The PDK used here is IHP SG13G2 with a modified .lib file: the timing, capacitance and power values were changed, while the .lef, .gds and wire RC files are unchanged. All results below are for the modified .lib, and differ from what the original PDK gives.

## src/rtl/fx2_endpoint_arbiter_if.sv

```systemverilog
// Handshake/bus bundle between the FX2 endpoint arbiter and the transfer
// engines / pin layer. The arbiter uses the slave modport; the engine side
// (or a testbench) uses the master modport.
interface fx2_endpoint_arbiter_if;
  logic [2:0] req_i;        // [0] ctrl in, [1] ctrl out, [2] event out
  logic [2:0] block_i;      // endpoint not ready flags, same bit order
  logic       beat_i;       // active engine moved one byte
  logic       done_i;       // active engine finished
  logic [2:0] gnt_o;        // one-hot grant
  logic       go_o;         // address settled, engine may start
  logic [1:0] fifoadr_o;    // FX2 FIFOADR
  logic       sloe_o;       // 1 = FX2 drives FD
  logic       burst_end_o;  // byte limit reached
  logic       abort_o;      // watchdog release
  logic       busy_o;       // arbiter not idle
  logic [2:0] state_o;      // debug state

  modport slave (
    input  req_i, block_i, beat_i, done_i,
    output gnt_o, go_o, fifoadr_o, sloe_o, burst_end_o, abort_o, busy_o, state_o
  );

  modport master (
    output req_i, block_i, beat_i, done_i,
    input  gnt_o, go_o, fifoadr_o, sloe_o, burst_end_o, abort_o, busy_o, state_o
  );
endinterface

```

## src/rtl/fx2_endpoint_arbiter.sv

```systemverilog
// fx2_endpoint_arbiter: shares the FX2 slave-FIFO bus between the ctrl-in
// (EP2OUT), ctrl-out (EP4IN) and event-out (EP6IN) engines. One engine is
// granted at a time; FIFOADR/SLOE are driven, the address is allowed to
// settle, then the engine runs until done, the per-grant byte limit, or
// (optionally) a beat-less watchdog timeout.
// Optional feature macro: FX2ARB_WATCHDOG_EN enables the ACTIVE watchdog;
// without it abort_o is constant 0.
module fx2_endpoint_arbiter #(
  parameter int MAX_BURST   = 512,
  parameter int ADDR_SETTLE = 2,
  parameter int EV_WEIGHT   = 4,
  parameter int WDOG_CYCLES = 4096
) (
  input  logic                        CLK,
  input  logic                        rst_i,
  fx2_endpoint_arbiter_if.slave       bus
);

  typedef enum logic [2:0] {
    ST_IDLE    = 3'd0,
    ST_ADDR    = 3'd1,
    ST_SETTLE  = 3'd2,
    ST_ACTIVE  = 3'd3,
    ST_RELEASE = 3'd4
  } state_t;

  localparam logic [9:0]  BURST_LAST  = 10'(MAX_BURST - 1);
  localparam logic [2:0]  SETTLE_LOAD = 3'(ADDR_SETTLE - 1);
  localparam logic [7:0]  WEIGHT      = 8'(EV_WEIGHT);
  localparam logic [12:0] WDOG_LAST   = 13'(WDOG_CYCLES - 1);

  // Out-of-range settings would silently wrap the narrow counters.
  if (ADDR_SETTLE < 1 || ADDR_SETTLE > 7 || MAX_BURST < 1 || MAX_BURST > 1024 ||
      EV_WEIGHT < 0 || EV_WEIGHT > 255 || WDOG_CYCLES < 2 || WDOG_CYCLES > 8192) begin : g_bad_param
    $error("fx2_endpoint_arbiter: parameter out of range");
  end

  state_t      state_reg,     state_next;
  logic [2:0]  gnt_reg,       gnt_next;
  logic [1:0]  fifoadr_reg,   fifoadr_next;
  logic        sloe_reg,      sloe_next;
  logic        go_reg,        go_next;
  logic        burst_end_reg, burst_end_next;
  logic [7:0]  streak_reg,    streak_next;
  logic        last_ctrl_reg, last_ctrl_next;  // 0 = ctrl in, 1 = ctrl out
  logic [2:0]  settle_reg,    settle_next;
  logic [9:0]  count_reg,     count_next;
`ifdef FX2ARB_WATCHDOG_EN
  logic [12:0] wdog_reg,      wdog_next;
  logic        abort_reg,     abort_next;
`endif

  logic [2:0]  eligible;
  logic [2:0]  pick_gnt;
  logic [1:0]  pick_addr;
  logic        ctrl_any;

  // Per-endpoint eligibility: requesting and not blocked.
  for (genvar gi = 0; gi < 3; gi++) begin : g_elig
    assign eligible[gi] = bus.req_i[gi] & ~bus.block_i[gi];
  end

  // Winner selection: weighted event priority, round robin between ctrl engines.
  always_comb begin
    pick_gnt = 3'b000;
    ctrl_any = eligible[0] | eligible[1];
    if (eligible[2] && ((streak_reg < WEIGHT) || !ctrl_any)) begin
      pick_gnt = 3'b100;
    end else if (eligible[0] && eligible[1]) begin
      pick_gnt = last_ctrl_reg ? 3'b001 : 3'b010;
    end else if (eligible[0]) begin
      pick_gnt = 3'b001;
    end else if (eligible[1]) begin
      pick_gnt = 3'b010;
    end
    pick_addr = {pick_gnt[2], pick_gnt[1]};
  end

  // Next-state and registered-output logic for the grant sequencer.
  always_comb begin
    state_next     = state_reg;
    gnt_next       = gnt_reg;
    fifoadr_next   = fifoadr_reg;
    sloe_next      = sloe_reg;
    go_next        = 1'b0;
    burst_end_next = 1'b0;
    streak_next    = streak_reg;
    last_ctrl_next = last_ctrl_reg;
    settle_next    = settle_reg;
    count_next     = count_reg;
`ifdef FX2ARB_WATCHDOG_EN
    wdog_next      = wdog_reg;
    abort_next     = 1'b0;
`endif
    case (state_reg)
      ST_IDLE: begin
        if (|eligible) begin
          gnt_next     = pick_gnt;
          fifoadr_next = pick_addr;
          if (pick_gnt[2]) begin
            if (streak_reg < WEIGHT) streak_next = streak_reg + 8'd1;
          end else begin
            streak_next    = 8'd0;
            last_ctrl_next = pick_gnt[1];
          end
          state_next = ST_ADDR;
        end
      end
      ST_ADDR: begin
        // FX2 only drives FD for the inbound (EP2OUT) direction.
        sloe_next   = gnt_reg[0];
        settle_next = SETTLE_LOAD;
        state_next  = ST_SETTLE;
      end
      ST_SETTLE: begin
        if (settle_reg == 3'd0) begin
          go_next    = 1'b1;
          state_next = ST_ACTIVE;
        end else begin
          settle_next = settle_reg - 3'd1;
        end
      end
      ST_ACTIVE: begin
        if (bus.done_i || (bus.beat_i && count_reg == BURST_LAST)
`ifdef FX2ARB_WATCHDOG_EN
            || (!bus.beat_i && wdog_reg == WDOG_LAST)
`endif
           ) begin
          // Done takes precedence: no limit/abort pulse on a clean finish.
          if (!bus.done_i) begin
            if (bus.beat_i) burst_end_next = 1'b1;
`ifdef FX2ARB_WATCHDOG_EN
            else            abort_next     = 1'b1;
`endif
          end
          gnt_next     = 3'b000;
          fifoadr_next = 2'b00;
          sloe_next    = 1'b1;
          count_next   = 10'd0;
          state_next   = ST_RELEASE;
`ifdef FX2ARB_WATCHDOG_EN
          wdog_next    = 13'd0;
`endif
        end else begin
          if (bus.beat_i) count_next = count_reg + 10'd1;
`ifdef FX2ARB_WATCHDOG_EN
          wdog_next = bus.beat_i ? 13'd0 : wdog_reg + 13'd1;
`endif
        end
      end
      ST_RELEASE: begin
        gnt_next     = 3'b000;
        fifoadr_next = 2'b00;
        sloe_next    = 1'b1;
        count_next   = 10'd0;
        state_next   = ST_IDLE;
      end
      default: begin
        state_next = ST_IDLE;
      end
    endcase
  end

  // State and output registers; reset drops the bus immediately.
  always_ff @(posedge CLK or posedge rst_i) begin
    if (rst_i) begin
      state_reg     <= ST_IDLE;
      gnt_reg       <= 3'b000;
      fifoadr_reg   <= 2'b00;
      sloe_reg      <= 1'b1;
      go_reg        <= 1'b0;
      burst_end_reg <= 1'b0;
      streak_reg    <= 8'd0;
      last_ctrl_reg <= 1'b1;
      settle_reg    <= 3'd0;
      count_reg     <= 10'd0;
`ifdef FX2ARB_WATCHDOG_EN
      wdog_reg      <= 13'd0;
      abort_reg     <= 1'b0;
`endif
    end else begin
      state_reg     <= state_next;
      gnt_reg       <= gnt_next;
      fifoadr_reg   <= fifoadr_next;
      sloe_reg      <= sloe_next;
      go_reg        <= go_next;
      burst_end_reg <= burst_end_next;
      streak_reg    <= streak_next;
      last_ctrl_reg <= last_ctrl_next;
      settle_reg    <= settle_next;
      count_reg     <= count_next;
`ifdef FX2ARB_WATCHDOG_EN
      wdog_reg      <= wdog_next;
      abort_reg     <= abort_next;
`endif
    end
  end

  assign bus.gnt_o       = gnt_reg;
  assign bus.go_o        = go_reg;
  assign bus.fifoadr_o   = fifoadr_reg;
  assign bus.sloe_o      = sloe_reg;
  assign bus.burst_end_o = burst_end_reg;
  assign bus.busy_o      = (state_reg != ST_IDLE);
  assign bus.state_o     = state_reg;
`ifdef FX2ARB_WATCHDOG_EN
  assign bus.abort_o     = abort_reg;
`else
  assign bus.abort_o     = 1'b0;
`endif

endmodule

```

## src/flat_wrapper.sv

```systemverilog
// flat-port wrapper written by rule: the top's interface ports become plain ports
module fx2_endpoint_arbiter_flat 
#(
  parameter int MAX_BURST   = 512,
  parameter int ADDR_SETTLE = 2,
  parameter int EV_WEIGHT   = 4,
  parameter int WDOG_CYCLES = 4096
)
  (CLK, rst_i, bus_req_i, bus_block_i, bus_beat_i, bus_done_i, bus_gnt_o, bus_go_o, bus_fifoadr_o, bus_sloe_o, bus_burst_end_o, bus_abort_o, bus_busy_o, bus_state_o);
  fx2_endpoint_arbiter_if bus_i ();
  input  logic CLK;
  input  logic rst_i;
  input wire logic [$bits(bus_i.req_i)-1:0] bus_req_i;
  input wire logic [$bits(bus_i.block_i)-1:0] bus_block_i;
  input wire logic [$bits(bus_i.beat_i)-1:0] bus_beat_i;
  input wire logic [$bits(bus_i.done_i)-1:0] bus_done_i;
  output wire logic [$bits(bus_i.gnt_o)-1:0] bus_gnt_o;
  output wire logic [$bits(bus_i.go_o)-1:0] bus_go_o;
  output wire logic [$bits(bus_i.fifoadr_o)-1:0] bus_fifoadr_o;
  output wire logic [$bits(bus_i.sloe_o)-1:0] bus_sloe_o;
  output wire logic [$bits(bus_i.burst_end_o)-1:0] bus_burst_end_o;
  output wire logic [$bits(bus_i.abort_o)-1:0] bus_abort_o;
  output wire logic [$bits(bus_i.busy_o)-1:0] bus_busy_o;
  output wire logic [$bits(bus_i.state_o)-1:0] bus_state_o;
  assign bus_i.req_i = bus_req_i;
  assign bus_i.block_i = bus_block_i;
  assign bus_i.beat_i = bus_beat_i;
  assign bus_i.done_i = bus_done_i;
  assign bus_gnt_o = bus_i.gnt_o;
  assign bus_go_o = bus_i.go_o;
  assign bus_fifoadr_o = bus_i.fifoadr_o;
  assign bus_sloe_o = bus_i.sloe_o;
  assign bus_burst_end_o = bus_i.burst_end_o;
  assign bus_abort_o = bus_i.abort_o;
  assign bus_busy_o = bus_i.busy_o;
  assign bus_state_o = bus_i.state_o;
  fx2_endpoint_arbiter #(.MAX_BURST(MAX_BURST), .ADDR_SETTLE(ADDR_SETTLE), .EV_WEIGHT(EV_WEIGHT), .WDOG_CYCLES(WDOG_CYCLES)) u_core (.CLK(CLK), .rst_i(rst_i), .bus(bus_i));
endmodule
```

## config.mk

```make
export PLATFORM = ihp-sg13g2
export DESIGN_NAME = fx2_endpoint_arbiter_flat
export DESIGN_NICKNAME = d
export VERILOG_FILES = /design/src/rtl/fx2_endpoint_arbiter_if.sv /design/src/rtl/fx2_endpoint_arbiter.sv /design/src/flat_wrapper.sv
export SDC_FILE = /design/constraint.sdc
export NUM_CORES = 1
export LEC_CHECK = 0
export BUFFER_PORTS_ARGS = -buffer_cell sg13g2_buf_4
export CORE_ASPECT_RATIO = 0.8
export CORE_MARGIN = 35
export CORE_UTILIZATION = 60
export DETAILED_ROUTE_END_ITERATION = 6
export GPL_ROUTABILITY_DRIVEN = 0
export GPL_TIMING_DRIVEN = 0
export LIB_FILES = /design/modified/sg13g2_stdcell_typ_1p20V_25C.lib
export PLACE_DENSITY = 0.85
export SLEW_MARGIN = 20
export SYNTH_ARGS = -nofsm -noshare
export SYNTH_HDL_FRONTEND = slang
export SYNTH_SLANG_ARGS = --single-unit
```

## constraint.sdc

```tcl
create_clock -name CLK -period 4 [get_ports CLK]
set_clock_uncertainty 0.2 [all_clocks]
set_input_delay 0.6 -clock CLK [delete_from_list [all_inputs] [get_ports CLK]]
set_output_delay 0.6 -clock CLK [all_outputs]
set_load 0.02 [all_outputs]
```

## ihp-sg13g2_excerpts/config.mk

```make
# From ihp-sg13g2/config.mk (excerpt)
# The design's config.mk overrides what is set with ?=.
export DONT_USE_CELLS += \
sg13g2_lgcp_1 \
sg13g2_sighold \
sg13g2_slgcp_1 \
sg13g2_dfrbp_2
export CORE_MARGIN ?= 17.5
export PLACE_DENSITY ?= 0.65
export MIN_ROUTING_LAYER    ?= Metal2
export MAX_ROUTING_LAYER    ?= Metal5
```

## ihp-sg13g2_excerpts/tech.lef

```lef
# From ihp-sg13g2/lef/sg13g2_tech.lef (excerpt)
LAYER Metal2
  TYPE ROUTING ;
  DIRECTION VERTICAL ;
  PITCH 0.48 ;
  WIDTH 0.20 ;
END Metal2
LAYER Metal3
  TYPE ROUTING ;
  DIRECTION HORIZONTAL ;
  PITCH 0.42 ;
  WIDTH 0.20 ;
END Metal3
LAYER Metal4
  TYPE ROUTING ;
  DIRECTION VERTICAL ;
  PITCH 0.48 ;
  WIDTH 0.20 ;
END Metal4
LAYER Metal5
  TYPE ROUTING ;
  DIRECTION HORIZONTAL ;
  PITCH 0.42 ;
  WIDTH 0.20 ;
END Metal5
# From ihp-sg13g2/lef/sg13g2_stdcell.lef (excerpt)
SITE CoreSite
  CLASS CORE ;
  SIZE 0.48 BY 3.78 ;
END CoreSite
```

## ihp-sg13g2_excerpts/setRC.tcl

```tcl
# From ihp-sg13g2/setRC.tcl (excerpt)
# kohm/um and pF/um, for estimates until the routed wires are extracted.
set_layer_rc -layer Metal2 -resistance 2.53519E-03 -capacitance 1.69121E-04
set_layer_rc -layer Metal3 -resistance 1.54329E-03 -capacitance 1.82832E-04
set_layer_rc -layer Metal4 -resistance 6.31424E-04 -capacitance 1.66454E-04
set_layer_rc -layer Metal5 -resistance 6.84051E-04 -capacitance 8.57431E-05
set_wire_rc -signal -resistance 2.07259E-03 -capacitance 1.73072E-04
set_wire_rc -clock -resistance 2.48603E-03 -capacitance 1.44812E-04
```

## ihp-sg13g2_excerpts/modified/cells.lib

```liberty
/* modified .lib (not the original values) */
/* Excerpt of the modified library that the flow read. Cells: for some kinds of gate, the type with
   the most total area after synthesis. Some cells of the worst setup path after synthesis are
   included. Some of that path's arcs have their delay table, with only the index points near the
   path's slews and loads. The other tables are samples, cut to their first index points. Other
   cells, attributes and tables are omitted. */
/* /design/modified/sg13g2_stdcell_typ_1p20V_25C.lib (modified) */
library (sg13g2_stdcell_typ_1p20V_25C) {
  delay_model : table_lookup;
  capacitive_load_unit (1,pf);
  leakage_power_unit : "1pW";
  time_unit : "1ns";
  voltage_unit : "1V";
  nom_voltage : 1.2;
  power_lut_template (POWER_7x7ds1) {
    variable_1 : input_transition_time;
    variable_2 : total_output_net_capacitance;
  }
  lu_table_template (TIMING_DELAY_7x7ds1) {
    variable_1 : input_net_transition;
    variable_2 : total_output_net_capacitance;
  }
  power_lut_template (passive_POWER_7x1ds1) {
    variable_1 : input_transition_time;
  }
  cell (sg13g2_a21oi_1) {
    area : 9.072;
    cell_leakage_power : 171.716;
    pin (Y) {
      direction : "output";
      function : "!((A1*A2)+B1)";
      timing () {
        related_pin : "A2";
        timing_sense : negative_unate;
        timing_type : combinational;
        cell_fall (TIMING_DELAY_7x7ds1) {
          index_1 ("0.174, 0.3294");
          index_2 ("0.001, 0.0234, 0.039");
          values ( \
            "0.149988, 0.340994, 0.451102", \
            "0.193169, 0.428461, 0.55136" \
          );
        }
      }
      internal_power () {
        related_pin : "B1";
        rise_power (POWER_7x7ds1) {
          index_1 ("0.0186, 0.0966");
          index_2 ("0.001, 0.0234");
          values ( \
            "0.00160949, 0.00193062", \
            "0.00156683, 0.00175201" \
          );
        }
      }
    }
    pin (A1) {
      direction : "input";
      capacitance : 0.00229058;
      rise_capacitance : 0.0022693;
      fall_capacitance : 0.00231186;
    }
    pin (A2) {
      direction : "input";
      capacitance : 0.00231761;
      rise_capacitance : 0.00235282;
      fall_capacitance : 0.0022824;
    }
    pin (B1) {
      direction : "input";
      capacitance : 0.0021875;
      rise_capacitance : 0.00224109;
      fall_capacitance : 0.00213392;
    }
  }
  cell (sg13g2_and4_1) {
    area : 14.5152;
    cell_leakage_power : 224.825;
    pin (X) {
      direction : "output";
      function : "(A*B*C*D)";
      timing () {
        related_pin : "A";
        timing_sense : positive_unate;
        timing_type : combinational;
        cell_rise (TIMING_DELAY_7x7ds1) {
          index_1 ("0.0186, 0.0966, 0.174");
          index_2 ("0.001, 0.0234, 0.039");
          values ( \
            "0.203672, 0.352003, 0.43357", \
            "0.257509, 0.407069, 0.488491", \
            "0.301481, 0.452682, 0.534646" \
          );
        }
      }
    }
    pin (A) {
      direction : "input";
      capacitance : 0.002038;
      rise_capacitance : 0.0020265;
      fall_capacitance : 0.0020495;
    }
    pin (B) {
      direction : "input";
      capacitance : 0.00214638;
      rise_capacitance : 0.00217602;
      fall_capacitance : 0.00211673;
    }
    pin (C) {
      direction : "input";
      capacitance : 0.00214242;
      rise_capacitance : 0.00218007;
      fall_capacitance : 0.00210477;
    }
    pin (D) {
      direction : "input";
      capacitance : 0.00214927;
      rise_capacitance : 0.00219504;
      fall_capacitance : 0.00210349;
    }
  }
  cell (sg13g2_buf_1) {
    area : 7.2576;
    cell_leakage_power : 104.801;
    pin (X) {
      direction : "output";
      function : "A";
      timing () {
        related_pin : "A";
        timing_sense : positive_unate;
        timing_type : combinational;
        cell_rise (TIMING_DELAY_7x7ds1) {
          index_1 ("0.0186, 0.0966, 0.174");
          index_2 ("0.001, 0.0234, 0.039");
          values ( \
            "0.0601381, 0.139531, 0.192258", \
            "0.100399, 0.180566, 0.233379", \
            "0.125583, 0.206643, 0.259355" \
          );
        }
      }
    }
    pin (A) {
      direction : "input";
      capacitance : 0.00194652;
      rise_capacitance : 0.00197175;
      fall_capacitance : 0.00192128;
    }
  }
  cell (sg13g2_dfrbpq_1) {
    area : 48.9888;
    cell_leakage_power : 857.667;
    pin (Q) {
      direction : "output";
      function : "IQ";
      timing () {
        related_pin : "CLK";
        timing_sense : non_unate;
        timing_type : rising_edge;
        cell_rise (TIMING_DELAY_7x7ds1) {
          index_1 ("0.0186, 0.0966, 0.174");
          index_2 ("0.001, 0.0234, 0.039");
          values ( \
            "0.164128, 0.232634, 0.278116", \
            "0.203577, 0.272687, 0.318291", \
            "0.23053, 0.299513, 0.345105" \
          );
        }
      }
    }
    pin (CLK) {
      direction : "input";
      capacitance : 0.00318513;
      rise_capacitance : 0.00341475;
      fall_capacitance : 0.00291724;
      internal_power () {
        rise_power (passive_POWER_7x1ds1) {
          index_1 ("0.0186, 0.0966, 0.174");
          values ( \
            "0.00950025, 0.00916803, 0.00919073" \
          );
        }
      }
    }
    pin (D) {
      direction : "input";
      capacitance : 0.00163256;
      rise_capacitance : 0.00162096;
      fall_capacitance : 0.00164418;
    }
    pin (RESET_B) {
      direction : "input";
      capacitance : 0.00584966;
      rise_capacitance : 0.00586108;
      fall_capacitance : 0.00584014;
    }
    ff (IQ,IQN) {
      clear : "RESET_B'";
      clocked_on : "CLK";
      next_state : "D";
    }
  }
  cell (sg13g2_inv_1) {
    area : 5.4432;
    cell_leakage_power : 67.4134;
    pin (Y) {
      direction : "output";
      function : "!(A)";
      timing () {
        related_pin : "A";
        timing_sense : negative_unate;
        timing_type : combinational;
        cell_rise (TIMING_DELAY_7x7ds1) {
          index_1 ("0.0186, 0.0966");
          index_2 ("0.001, 0.0234, 0.039");
          values ( \
            "0.0390729, 0.161304, 0.24346", \
            "0.0756835, 0.24202, 0.32745" \
          );
        }
      }
    }
    pin (A) {
      direction : "input";
      capacitance : 0.00275275;
      rise_capacitance : 0.00280243;
      fall_capacitance : 0.00270308;
    }
  }
  cell (sg13g2_mux2_1) {
    area : 18.144;
    cell_leakage_power : 364.582;
    pin (X) {
      direction : "output";
      function : "(!S*A0)+(S*A1)";
      timing () {
        related_pin : "A0";
        timing_sense : positive_unate;
        timing_type : combinational;
        cell_rise (TIMING_DELAY_7x7ds1) {
          index_1 ("0.0186, 0.0966, 0.174");
          index_2 ("0.001, 0.0234, 0.039");
          values ( \
            "0.10809, 0.204709, 0.265441", \
            "0.156678, 0.253753, 0.314617", \
            "0.189742, 0.288039, 0.349098" \
          );
        }
      }
    }
    pin (A0) {
      direction : "input";
      capacitance : 0.00208541;
      rise_capacitance : 0.00211726;
      fall_capacitance : 0.00205356;
    }
    pin (A1) {
      direction : "input";
      capacitance : 0.00216346;
      rise_capacitance : 0.00219518;
      fall_capacitance : 0.00213174;
    }
    pin (S) {
      direction : "input";
      capacitance : 0.00378773;
      rise_capacitance : 0.00382244;
      fall_capacitance : 0.00375302;
    }
  }
  cell (sg13g2_nand2_1) {
    area : 7.2576;
    cell_leakage_power : 85.3079;
    pin (Y) {
      direction : "output";
      function : "!(A*B)";
      timing () {
        related_pin : "A";
        timing_sense : negative_unate;
        timing_type : combinational;
        cell_rise (TIMING_DELAY_7x7ds1) {
          index_1 ("0.0186, 0.0966, 0.174");
          index_2 ("0.001, 0.0234");
          values ( \
            "0.0311237, 0.118999", \
            "0.0598767, 0.177433", \
            "0.0742256, 0.223732" \
          );
        }
      }
    }
    pin (A) {
      direction : "input";
      capacitance : 0.00242418;
      rise_capacitance : 0.00245922;
      fall_capacitance : 0.00238914;
    }
    pin (B) {
      direction : "input";
      capacitance : 0.00250162;
      rise_capacitance : 0.00260067;
      fall_capacitance : 0.00240257;
    }
  }
  cell (sg13g2_nor2_1) {
    area : 7.2576;
    cell_leakage_power : 102.825;
    pin (Y) {
      direction : "output";
      function : "!(A+B)";
      timing () {
        related_pin : "A";
        timing_sense : negative_unate;
        timing_type : combinational;
        cell_fall (TIMING_DELAY_7x7ds1) {
          index_1 ("0.174, 0.3294");
          index_2 ("0.001, 0.0234");
          values ( \
            "0.107751, 0.257005", \
            "0.140439, 0.343521" \
          );
        }
      }
      timing () {
        related_pin : "B";
        timing_sense : negative_unate;
        timing_type : combinational;
        cell_rise (TIMING_DELAY_7x7ds1) {
          index_1 ("0.0186, 0.0966");
          index_2 ("0.001, 0.0234, 0.039");
          values ( \
            "0.0574188, 0.271972, 0.417923", \
            "0.0944756, 0.329165, 0.475277" \
          );
        }
      }
    }
    pin (A) {
      direction : "input";
      capacitance : 0.00273661;
      rise_capacitance : 0.00271096;
      fall_capacitance : 0.00276226;
    }
    pin (B) {
      direction : "input";
      capacitance : 0.00262715;
      rise_capacitance : 0.00269349;
      fall_capacitance : 0.00256081;
    }
  }
  cell (sg13g2_nor2b_1) {
    area : 9.072;
    pin (Y) {
      direction : "output";
      function : "!(A+!B_N)";
      timing () {
        related_pin : "B_N";
        timing_sense : positive_unate;
        timing_type : combinational;
        cell_rise (TIMING_DELAY_7x7ds1) {
          index_1 ("0.0186, 0.0966");
          index_2 ("0.001, 0.0234, 0.039");
          values ( \
            "0.116463, 0.329182, 0.47465", \
            "0.170795, 0.383916, 0.529831" \
          );
        }
      }
    }
    pin (A) {
      direction : "input";
      capacitance : 0.00263113;
      rise_capacitance : 0.00269764;
      fall_capacitance : 0.00256462;
    }
    pin (B_N) {
      direction : "input";
      capacitance : 0.00203934;
      rise_capacitance : 0.00206652;
      fall_capacitance : 0.00201217;
    }
  }
  cell (sg13g2_nor4_2) {
    area : 21.7728;
    pin (Y) {
      direction : "output";
      function : "!(A+B+C+D)";
      timing () {
        related_pin : "C";
        timing_sense : negative_unate;
        timing_type : combinational;
        cell_rise (TIMING_DELAY_7x7ds1) {
          index_1 ("0.0186, 0.0966, 0.174, 0.3294");
          index_2 ("0.001, 0.0468");
          values ( \
            "0.148213, 0.59374", \
            "0.186567, 0.636059", \
            "0.21235, 0.675406", \
            "0.249329, 0.755132" \
          );
        }
      }
    }
    pin (A) {
      direction : "input";
      capacitance : 0.00518299;
      rise_capacitance : 0.00512312;
      fall_capacitance : 0.00524286;
    }
    pin (B) {
      direction : "input";
      capacitance : 0.00514544;
      rise_capacitance : 0.00512983;
      fall_capacitance : 0.00516105;
    }
    pin (C) {
      direction : "input";
      capacitance : 0.00510485;
      rise_capacitance : 0.00513014;
      fall_capacitance : 0.00507957;
    }
    pin (D) {
      direction : "input";
      capacitance : 0.00498057;
      rise_capacitance : 0.00514681;
      fall_capacitance : 0.00481433;
    }
  }
  cell (sg13g2_o21ai_1) {
    area : 9.072;
    cell_leakage_power : 165.898;
    pin (Y) {
      direction : "output";
      function : "!((A1+A2)*B1)";
      timing () {
        related_pin : "A1";
        timing_sense : negative_unate;
        timing_type : combinational;
        cell_rise (TIMING_DELAY_7x7ds1) {
          index_1 ("0.0186, 0.0966, 0.174");
          index_2 ("0.001, 0.0234");
          values ( \
            "0.0701836, 0.234808", \
            "0.100116, 0.268834", \
            "0.119578, 0.297953" \
          );
        }
      }
      internal_power () {
        related_pin : "B1";
        rise_power (POWER_7x7ds1) {
          index_1 ("0.0186, 0.0966");
          index_2 ("0.001, 0.0234");
          values ( \
            "0.00193328, 0.00251954", \
            "0.0017582, 0.0022501" \
          );
        }
      }
    }
    pin (A1) {
      direction : "input";
      capacitance : 0.00252866;
      rise_capacitance : 0.00259813;
      fall_capacitance : 0.00245919;
    }
    pin (A2) {
      direction : "input";
      capacitance : 0.00250545;
      rise_capacitance : 0.00264566;
      fall_capacitance : 0.00236525;
    }
    pin (B1) {
      direction : "input";
      capacitance : 0.00240722;
      rise_capacitance : 0.00247472;
      fall_capacitance : 0.00233973;
    }
  }
  cell (sg13g2_or2_1) {
    area : 9.072;
    cell_leakage_power : 124.087;
    pin (X) {
      direction : "output";
      function : "(A+B)";
      timing () {
        related_pin : "A";
        timing_sense : positive_unate;
        timing_type : combinational;
        cell_rise (TIMING_DELAY_7x7ds1) {
          index_1 ("0.0186, 0.0966, 0.174");
          index_2 ("0.001, 0.0234, 0.039");
          values ( \
            "0.0563667, 0.122341, 0.165774", \
            "0.0935304, 0.160028, 0.203514", \
            "0.117497, 0.184864, 0.228309" \
          );
        }
      }
    }
    pin (A) {
      direction : "input";
      capacitance : 0.00187625;
      rise_capacitance : 0.00186907;
      fall_capacitance : 0.00188342;
    }
    pin (B) {
      direction : "input";
      capacitance : 0.00174581;
      rise_capacitance : 0.00178521;
      fall_capacitance : 0.00170641;
    }
  }
  cell (sg13g2_tielo) {
    area : 7.2576;
    cell_leakage_power : 74.0454;
    pin (L_LO) {
      direction : "output";
      function : "0";
    }
  }
  cell (sg13g2_xnor2_1) {
    area : 14.5152;
    cell_leakage_power : 200.61;
    pin (Y) {
      direction : "output";
      function : "!(A^B)";
      timing () {
        related_pin : "A";
        timing_sense : non_unate;
        timing_type : combinational;
        cell_rise (TIMING_DELAY_7x7ds1) {
          index_1 ("0.0186, 0.0966, 0.174");
          index_2 ("0.001, 0.0234");
          values ( \
            "0.0685391, 0.234883", \
            "0.103242, 0.275415", \
            "0.124799, 0.310422" \
          );
        }
      }
    }
    pin (A) {
      direction : "input";
      capacitance : 0.00511583;
      rise_capacitance : 0.00514603;
      fall_capacitance : 0.00508563;
    }
    pin (B) {
      direction : "input";
      capacitance : 0.00463036;
      rise_capacitance : 0.00464975;
      fall_capacitance : 0.00461098;
    }
  }
}
```

Results with the modified .lib:
After elaboration in Yosys (flattened, before gate mapping)
Cells that the tools add are included.
{ "totals": {"in_bits": 10, "latchBits": 0, "memories": 0, "mem_bits_rw": 0, "word_cells": 84, "regBits": 33, "rom_bits": 0} }
{ "classes": {"mux": 30, "shifts": 0, "n_reduce_logical": 21, "div_mod_pow": 0, "bitwise": 8, "n_mul": 0, "order_cmp": 1, "eq_ne": 11, "n_addsub": 3} }
{ "op_table": {"columns": ["operator", "n"], "rows": [
  ["$mux 3", 9],
  ["$mux 10", 2],
  ["$pmux 10 s2", 1],
  ["$mux 8", 2],
  ["$pmux 3 s4", 1],
  ["$reduce_and 3->1", 4],
  ["$add 10x1->10 const B", 1],
  ["$eq 10x9->1 const B", 1],
  ["$pmux 3 s3", 1],
  ["$reduce_bool 3->1", 3],
  ["$add 8x1->8 const B", 1],
  ["$lt 8x3->1 const B", 1],
  ["$mux 2", 4],
  ["$mux 1", 7],
  ["$eq 3x2->1 const B", 2],
  ["$logic_not 3->1", 2],
  ["$ne 2x1->1 const B", 3],
  ["$pmux 2 s3", 1],
  ["$pmux 3 s2", 1],
  ["$reduce_and 2->1", 3],
  ["$ne 2x2->1 const B", 2],
  ["$not 1->1", 4],
  ["$reduce_bool 2->1", 2],
  ["$and 1x1->1", 3],
  ["10 further kinds", 13]
]} }

Longest topological paths before layout
{ "logic_depth": {"depth_word": 9, "ltp_mapped": 7} }

Worst setup path before layout
Ideal clock, no wire load.
{ "synth_timing": {"kind": "input-to-reg", "start": "input port bus_req_i[1]", "end": "register u_core.streak_reg[5]", "n_path_buf": 0, "setup_time_ps": 141, "required_time_ps": 3659, "stages": 5, "path_slack_ps": 2155, "arrival_ps": 1504, "cell_sequence": "nor2b_1 -> nor2_1 -> nor4_2 -> a21oi_1 -> nor2_1"} }
{ "synth_via": {"elab_chain_len": 8} }
{ "synth_rtl": {"columns": ["item", "line", "source"], "rows": [
  ["start, declared", "flat_wrapper.sv:13", "input wire logic [$bits(bus_i.req_i)-1:0] bus_req_i;"],
  ["$and 1x1->1 (*)", "fx2_endpoint_arbiter.sv:60", "assign eligible[gi] = bus.req_i[gi] & ~bus.block_i[gi];"],
  ["$or 1x1->1", "fx2_endpoint_arbiter.sv:66", "ctrl_any = eligible[0] | eligible[1];"],
  ["$logic_not 1->1", "fx2_endpoint_arbiter.sv:67", "if (eligible[2] && ((streak_reg < WEIGHT) || !ctrl_any)) begin"],
  ["$logic_or 1x1->1", "fx2_endpoint_arbiter.sv:67", null],
  ["$logic_and 1x1->1", "fx2_endpoint_arbiter.sv:67", null],
  ["$mux 3", "fx2_endpoint_arbiter.sv:67", null],
  ["$ne 2x2->1 (no source line)", null, null],
  ["$reduce_and 3->1 (no source line)", null, null],
  ["end signal, assigned", "fx2_endpoint_arbiter.sv:188", "streak_reg <= streak_next;"],
  ["end, declared", "fx2_endpoint_arbiter.sv:44", "logic [7:0] streak_reg, streak_next;"]
]} }
Mark *: on every way between the ends. The rest lies on a longest branch, timed or not.
A chain may end at the register's enable or synchronous reset.

Final worst setup path
{ "layout_timing": {"start": "register u_core.state_reg[1], in the netlist u_core.bus.state_o[1]", "end": "output port bus_busy_o"} }
{ "layout_via": {"elab_chain_len": 1} }
{ "layout_rtl": {"columns": ["item", "line", "source"], "rows": [
  ["start, declared", "fx2_endpoint_arbiter.sv:38", "state_t state_reg, state_next;"],
  ["start signal, assigned", "fx2_endpoint_arbiter.sv:182", "state_reg <= state_next;"],
  ["$reduce_bool 3->1", "fx2_endpoint_arbiter.sv:204", "assign bus.busy_o = (state_reg != ST_IDLE);"],
  ["end, declared", "flat_wrapper.sv:23", "output wire logic [$bits(bus_i.busy_o)-1:0] bus_busy_o;"]
]} }
Every way passes these cells.

The excerpt's cells in the synthesized netlist
{ "synth_cell_usage": {"columns": ["cell_type", "n", "area_um2"], "rows": [
  ["dfrbpq_1", 31, 1518.7],
  ["o21ai_1", 17, 154.2],
  ["a21oi_1", 16, 145.2],
  ["nand2_1", 17, 123.4],
  ["nor2_1", 14, 101.6],
  ["inv_1", 17, 92.5],
  ["mux2_1", 4, 72.6],
  ["xnor2_1", 5, 72.6],
  ["nor2b_1", 6, 54.4],
  ["and4_1", 3, 43.5],
  ["buf_1", 5, 36.3],
  ["or2_1", 3, 27.2],
  ["nor4_2", 1, 21.8],
  ["tielo", 1, 7.3],
  ["types not in the excerpt (18)", 42, 489.8],
  ["all cells", 182, 2961.0]
]} }

Worst setup path after synthesis, arc by arc
Ideal clock, no wire load.
{ "synth_launch": {"kind": "input-to-reg", "port_arrival_ns": 0.6000} }
{ "synth_arcs": {"columns": ["cell_type", "pins", "edge_in_out", "input_transition_ns", "fanout", "load_pF", "cell_delay_ns"], "rows": [
  ["nor2b_1", "B_N -> Y", "rise -> rise", 0.0000, 5, 0.0120, 0.2083],
  ["nor2_1", "A -> Y", "rise -> fall", 0.1885, 4, 0.0123, 0.1887],
  ["nor4_2", "C -> Y", "fall -> rise", 0.1304, 2, 0.0050, 0.2376],
  ["a21oi_1", "A2 -> Y", "rise -> fall", 0.1947, 1, 0.0026, 0.1694],
  ["nor2_1", "B -> Y", "fall -> rise", 0.0934, 1, 0.0016, 0.0994]
]} }
{ "synth_capture": {"arrival_ns": 1.5036, "required_time_ns": 3.6588, "path_slack_ns": 2.1552} }

Results with the modified .lib:
==> impl_metrics.toml <==
[min_path]
holdPathEnd = "u_core.count_reg[8]"
hold_depth = 1
holdCritStartpoint = "u_core.count_reg[8]"
hold_path_class = "register to register"

[floorplan]
pin_count = 23
rows = 15
die_h_um = 133
core_mm2 = 0.00444
nWellTaps = 0
start_util_pct = 66.7
die_w_um = 149
die_area_mm2 = 0.0197

[layout]
largest_reg_flops = 10
fillerInstances = 188
stdcell_count = 222
area_growth_pct = 17.4
nNetsFinal = 233
drive_gt1_share_pct = 18.9
utilization_pct = 78.4
diodes = 0

[cts]
clkTransAtPathRegs_ps = 50
cts_tree = "done"
ctsHoldBuffers = 0
clockBufferDepth = 2
postCtsSetupBuffers = 0
cts-htree-levels = 3
clock-sinks = 31
clockRootBuffer = "buf_4"
numCtsBuffers = 9
clk_latency_ps = 270
ctsResizeCount = 0

[setup_path]
rr_startpoint = "u_core.bus.state_o[1]"
cp-end-kind = "primary output"
setup.worst_path.start_class = "register"
reg2reg_depth = 9
slowest_delay_ps = 300
critical_path_class = "register to primary output"
critPathSlowestCell = "nor3_2"
r2r_slack_ps = 1860
r2r_end = "u_core.count_reg[0]"
crit_chain = "buf_8 -> buf_1 -> nor3_2 -> inv_1 -> buf_4"
cp.arrival_ps = 1460
cp_max_fo = 8
critPathRequiredTime_ps = 3200

[synthesis]
synthesis.nets = 192
netlist.area_leader.share_pct = 51.3
postSynthAreaPerCell_um2 = 16.3
yosysMostFrequentCell = "dfrbpq_1"
synthTopCellsByArea = "dfrbpq_1 (51%), o21ai_1 (5.2%), a21oi_1 (4.9%)"
synth.distinct_cells = 32
ys_warn_count = 1
ys_seq_area_share_pct = 51.3
synth_common_cells = "dfrbpq_1 (31), inv_1 (17), nand2_1 (17), o21ai_1 (17), a21oi_1 (16)"
dominantRegCellSynth = "dfrbpq_1"
synth_cells = 182
syn-cell-area_mm2 = 0.00296
synth-seq-cells = 31
yosys.area.top_type = "dfrbpq_1"

[timing]
worst-slew-pin-transition_ps = 316
tns_ps = 0
max_freq_mhz = 442
hold_viol_final = 0
relSlewSlack_pct = 87.4
setup_viol = 0
rsz0062_at_grt = "no"
fanout_violations = 0
slew_violations = 0
fin_ws_ps = 1740
fin_crit_ps = 2260
finalCritPeriodShare_pct = 56.6

[route]
wl_per_cell_um = 24.4
post_drt_via_cell_ratio = 6.14
drc_errors = 0
via_count = 1362
drt_iter0_markers = 99
drtPass1Iterations = 5
ant_nets = 0
totalWireLength_um = 5420

[place]
detailedPlace.worstSlack_ps = 1820
place.port_buffers = 21
dp.cells = 212
hpwl_um = 4260

[run_status]
outcome = "completed"

[power_and_ir_drop]
p_per_area_mw_per_mm2 = 275
total_power_uw = 956
irDropWorstVdd_v = 0.00288
leakage_uw = 0.105

[flow_run]
cap_violations = 0

[global_route]
antenna_found_initial = 0
grt_pass1_vias = 1390
track_usage_pct = 3.87
overflow = 0
grt_max_degree = 9
grt_pass1_wl_um = 8520
cell families after synthesis:
group,Yosys count,share of synthesized area (%)
and+or+nand+nor,75,24.0
AOI/OAI and AO/OA,41,13.4
DFF,31,51.3
buffers and inverters,25,6.13
xor gates and xnor gates,5,2.45
muxes,4,2.45
other,1,0.245
layout by cell type (no fill, tap or decap), types with 4 or more instances in the layout:
cell type	netlist	final
a21o_1	4	4
a21oi_1	16	16
buf_1	5	14
buf_4	2	33
dfrbpq_1	31	31
inv_1	17	17
mux2_1	4	4
nand2_1	17	17
nand3_1	6	6
nor2_1	14	14
nor2b_1	6	6
nor3_1	5	5
nor4_1	4	4
o21ai_1	17	17
xnor2_1	5	5
power breakdown:
group / total [uW] / switching, uW / internal [uW]
clock: 139 / 74.3 / 64.5
sequential: 500 / 41.7 / 458
combinational: 317 / 181 / 136
total: 956 / 297 / 658
per-stage QoR:
stage	hold WS (ps)	area (um2)
floorplan	89.3	2960
global placement	103	3270
detailed placement	112	3330
CTS	128	3480
global route	162	3480
finish	131	3480
layer usage:
| metal | track usage [%] | up-vias | wire [um] |
|---|---|---|---|
| Metal4 | 0 | 2 | 135 |
| Metal2 | 8.79 | 599 | 2640 |
| Metal3 | 6.86 | 36 | 2640 |
| Metal5 | 0 | - | 6 |
| Metal1 | - | 725 | - |
final cells by class:
type                            instances  area (um2)  area share [%]
Sequential cell                        31        1520            43.7
Multi-Input combinational cell        125        1250            36.1
Timing Repair Buffer                   30         370            10.6
Clock buffer                           10         145            4.18
Inverter                               17        92.5            2.66
Buffer                                  8        88.9            2.56
Tie cell                                1        7.26           0.209
worst max path at each step:
stage / startpoint / endpoint / slack, ps / cells past startpoint
floorplan: rst_i / u_core.bus.burst_end_o / 1780 / 1
global placement: rst_i / u_core.settle_reg[0] / 1380 / 2
detailed placement: bus_req_i[1] / u_core.streak_reg[5] / 1820 / 6
CTS: u_core.bus.state_o[1] / bus_busy_o / 1730 / 5
global route: u_core.bus.state_o[1] / bus_busy_o / 1630 / 5
finish: u_core.bus.state_o[1] / bus_busy_o / 1740 / 5
critical path: cells and delay by family, from the launching register on:
family	cells	cell delay, ps
and+or+nand+nor	1	300
DFF	1	210
buffers and inverters	4	680
Note: power is estimated with default switching activity, not from simulation.
